File: config.mk
export PLATFORM = ihp-sg13g2
export DESIGN_NAME = mem_test_checker_adder
export DESIGN_NICKNAME = d
export VERILOG_FILES = /design/src/rtl/mem_test_checker_adder.sv
export SDC_FILE = /design/constraint.sdc
export NUM_CORES = 1
export LEC_CHECK = 0
export BUFFER_PORTS_ARGS = -buffer_cell sg13g2_buf_2
export CAP_MARGIN = 0
export CORE_AREA = 18 18 81 84
export DETAILED_ROUTE_END_ITERATION = 6
export DIE_AREA = 0 0 99 102
export GPL_ROUTABILITY_DRIVEN = 0
export SYNTH_ARGS = -nofsm -noshare
export SYNTH_HDL_FRONTEND = slang
export SYNTH_SLANG_ARGS = --single-unit
File: constraint.sdc
create_clock -name vclk -period 1.2
set_input_delay 0.18 -clock vclk [all_inputs]
set_output_delay 0.18 -clock vclk [all_outputs]
set_load 0.05 [all_outputs]
File: src/rtl/mem_test_checker_adder.sv
// mem_test_checker_adder: plain unsigned adder with carry-out.
//   p_WIDTH     : operand width
//   i_DIN0/1    : operands
//   o_DOUT      : sum, modulo 2**p_WIDTH
//   o_OVERFLOW  : carry out of the top bit
module mem_test_checker_adder #(
  parameter int unsigned p_WIDTH = 8
) (
  input  logic [p_WIDTH-1:0] i_DIN0,
  input  logic [p_WIDTH-1:0] i_DIN1,
  output logic [p_WIDTH-1:0] o_DOUT,
  output logic               o_OVERFLOW
);

  assign {o_OVERFLOW, o_DOUT} = {1'b0, i_DIN0} + {1'b0, i_DIN1};

endmodule

### Word level (Yosys, flattened, before mapping)

Index checks and enable logic that the tools add are counted.

* register bits after elaboration: 0
* latch bits: 0
* bits in writable memories: 0
* memory bits (read-only): 0
* input bits: 16
* output and inout port bits: 9
* word-level logic and storage cells: 1
* memories kept: 0

* add/sub/neg operators: 1
* multipliers: 0
* divide/modulo/power cells: 0
* order comparisons: 0
* eq/ne operators: 0
* shifts and indexed selects: 0
* multiplexer cells: 0
* bitwise gates (word level): 0
* reductions and logical operators: 0

Operator list (number)
* $add A8 B8 Y9: 1

### Depth between registers and ports, before layout

* depth in word-level cells: 1
* gate-level depth with buffers: 6
* depth with buffers taken out: 6

### Worst setup path after synthesis

OpenSTA, ideal clock, no wires.

* kind: in2out
* start: input port i_DIN1[1]
* end: output port o_DOUT[6]
* data arrival time: 1.110 ns
* slack: -0.090 ns
* stages on the path: 6
* cell sequence: a22oi_1 > nor3_2 > o21ai_1 > and2_2 > a21oi_2 > xnor2_1

* word-level cells in the longest chain between the ends: 1

RTL lines
* start, declared: line 10 `input logic [p_WIDTH-1:0] i_DIN1,`
* $add A8 B8 Y9: line 15 `assign {o_OVERFLOW, o_DOUT} = {1'b0, i_DIN0} + {1'b0, i_DIN1};`
* end, declared: line 11 `output logic [p_WIDTH-1:0] o_DOUT,`

Every way passes these cells.

### Worst setup path in the final report

* start: input port i_DIN0[1]
* end: output port o_DOUT[6]

* word-level cells in the longest chain between the ends: 1

RTL lines
* start, declared: line 9 `input logic [p_WIDTH-1:0] i_DIN0,`
* $add A8 B8 Y9: line 15

Every way passes these cells.

==> out/metrics.csv <==
metric,value,unit
combPwrFrac,100.0,%
postRouteAntennaNets,0,
fin_area,0.00117,mm²
drive_above_1_share,28.7,%
fill_cells,299,
p_comb,330,µW
slew_violations,0,
dp_slack,-0.134,ns
power-top-group,combinational logic,
multi_input_area,675,µm²
cp_data_arrival_time,1.14,ns
fin_ws,-0.121,ns
max_freq,0.757,GHz
cts_hold_buf,0,
p_seq,0,µW
cp_slowest_cell,o21ai_1,
syn_area,677,µm²
seq_cell_count,0,
area_growth,73.2,%
setup_viol,5,
avgSynthCellArea,10.4,µm²
netSwitchingFraction,55.3,%
drc_errors,0,
ys_seq_area_share,0,%
grt_pass1_wl,3.09,mm
start_kind,primary input,
end_kind,primary output,
cp_top_family,compound AO/OA/AOI/OAI gates,
violations,negative setup slack,
totalWireLength,1.99,mm
post-route-period-util,110,%
slew_headroom,90.2,%
hpwl,1.72,mm
die_area,0.0101,mm²
drv_fanout,0,
synth.distinct_cells,18,
diodes,0,
p_per_area,281,mW/mm²
p_seq_share,0,%
num_rows,17,
placed_cell_area,0.00102,mm²
yosys-top-cells-area,"xnor2_1 21%, nand3_1 11%, xor2_1 11%, nor2_1 8.6%, o21ai_1 8.0%",
fp.dieH,102,µm
io_buffers,25,
routedWlPerCell,18.4,µm
period_needed,1.32,ns
synth_top_cell_by_area,xnor2_1,
ir_worst_vdd,1.12,mV
vias_per_cell,4.93,
die-width,99,µm
hold_path.class,in -> out,
path_cells,buf_16 > a22oi_1 > nor3_2 > o21ai_1 > and2_2 > a21oi_2 > xnor2_1 > buf_8,
maxCapViolCount,0,
initial_core_util,16.9,%
ios,25,
num_vias,532,
first_global_vias,531,
status,"finished, violations left",
p_sw,183,µW
worst_ep_required_time,1.02,ns
grt_antenna_before_repair,0,
ys_warn_count,0,
seqCellArea,0,µm²
rsz0062_at_grt,yes,
worstSetupPathType,in -> out,
nNetsFinal,126,
cp_slowest_stage_delay,0.21,ns
syn_inst,65,
grt_max_degree,9,
track_usage,2.57,%
worstMarginPinSlew,0.245,ns
taps,0,
initialDrtViolationCount,25,
internal_power,147,µW
core,0.00401,mm²
path_max_fanout,5,
path_buf_inv,2,
firstDrtPassIters,4,
hold_violations,0,
overflow,0,
synth_top_area_share,21.5,%
n_clock_buffer,0,
p_leak,182,nW
synth_nets,81,
==> cell usage in the layout (no fill, tap or decap), types with 3 or more instances in the layout <==
cell	n
a22oi_1	3
buf_8	6
or2_1	3
o21ai_1	6
nand3_1	8
buf_1	18
and2_1	3
xnor2_1	10
a21oi_1	4
buf_2	17
nor2_1	8
xor2_1	5
==> metrics by stage <==
step	total power, mW	TNS (ns)	instances	hold slack (ns)	util, %
global route	0.351	-1.00	108	0.712	29.2
global placement	0.268	-0.393	106	0.684	25.4
detailed placement	0.273	-0.554	106	0.695	25.4
CTS	0.320	-0.505	107	0.688	28.5
floorplan	0.176	-0.186	65	0.554	-
finish	0.330	-0.497	108	0.693	29.2
==> cells in the mapped netlist (all sizes together) <==
cell type  number
a21o            1
a21oi           6
a22oi           3
and2            4
inv             2
nand2           3
nand2b          1
nand3           8
nand4           1
nor2            8
nor3            4
o21ai           6
or2             3
xnor2          10
xor2            5
==> power by group through the flow <==
stage	registers [mW]	clock network, mW	logic [mW]
floorplan	0	0	0.176
global placement	0	0	0.268
detailed placement	0	0	0.273
CTS	0	0	0.320
global route	0	0	0.351
==> logic make-up (layout without fill, tap and decap cells) <==
group                     after synthesis  in the layout  synth area share, %
buffers and inverters                   2             45                 1.61
AOI/OAI and AO/OA                      16             16                 23.6
xor gates and xnor gates               15             15                 32.2
and+or+nand+nor                        32             32                 42.6
==> metal layers <==
metal | global-route usage, % | part of all wire [%] | routed length (µm)
Metal2 | 6.77 | 58 | 1160
Metal3 | 3.79 | 40 | 802
Metal4 | 0 | 1.2 | 24
Metal5 | 0 | 0 | 0
==> layout make-up <==
| class | count | area share (%) |
|---|---|---|
| inverters | 2 | 0.929 |
| multi-input cells | 63 | 57.6 |
| repair buffers | 43 | 41.5 |
==> tightest hold or removal path, stage by stage <==
cell and delay (ns):
buf_2 0.06, buf_1 0.07, xor2_1 0.06, buf_2 0.14
==> worst paths after layout <==
check	from	to	slack [ns]	cells past startpoint
worst max-delay path	i_DIN0[1]	o_DOUT[6]	-0.12	8
worst min-delay path	i_DIN1[0]	o_DOUT[0]	0.69	4
==> timing repair <==
item                       CTS  global route
pin swaps                   10             9
setup buffers                1             1
gates resized for setup     13             2
gates cloned                 0             0
setup endpoints to repair    5             5
Note: power is estimated with default switching activity, not from simulation.
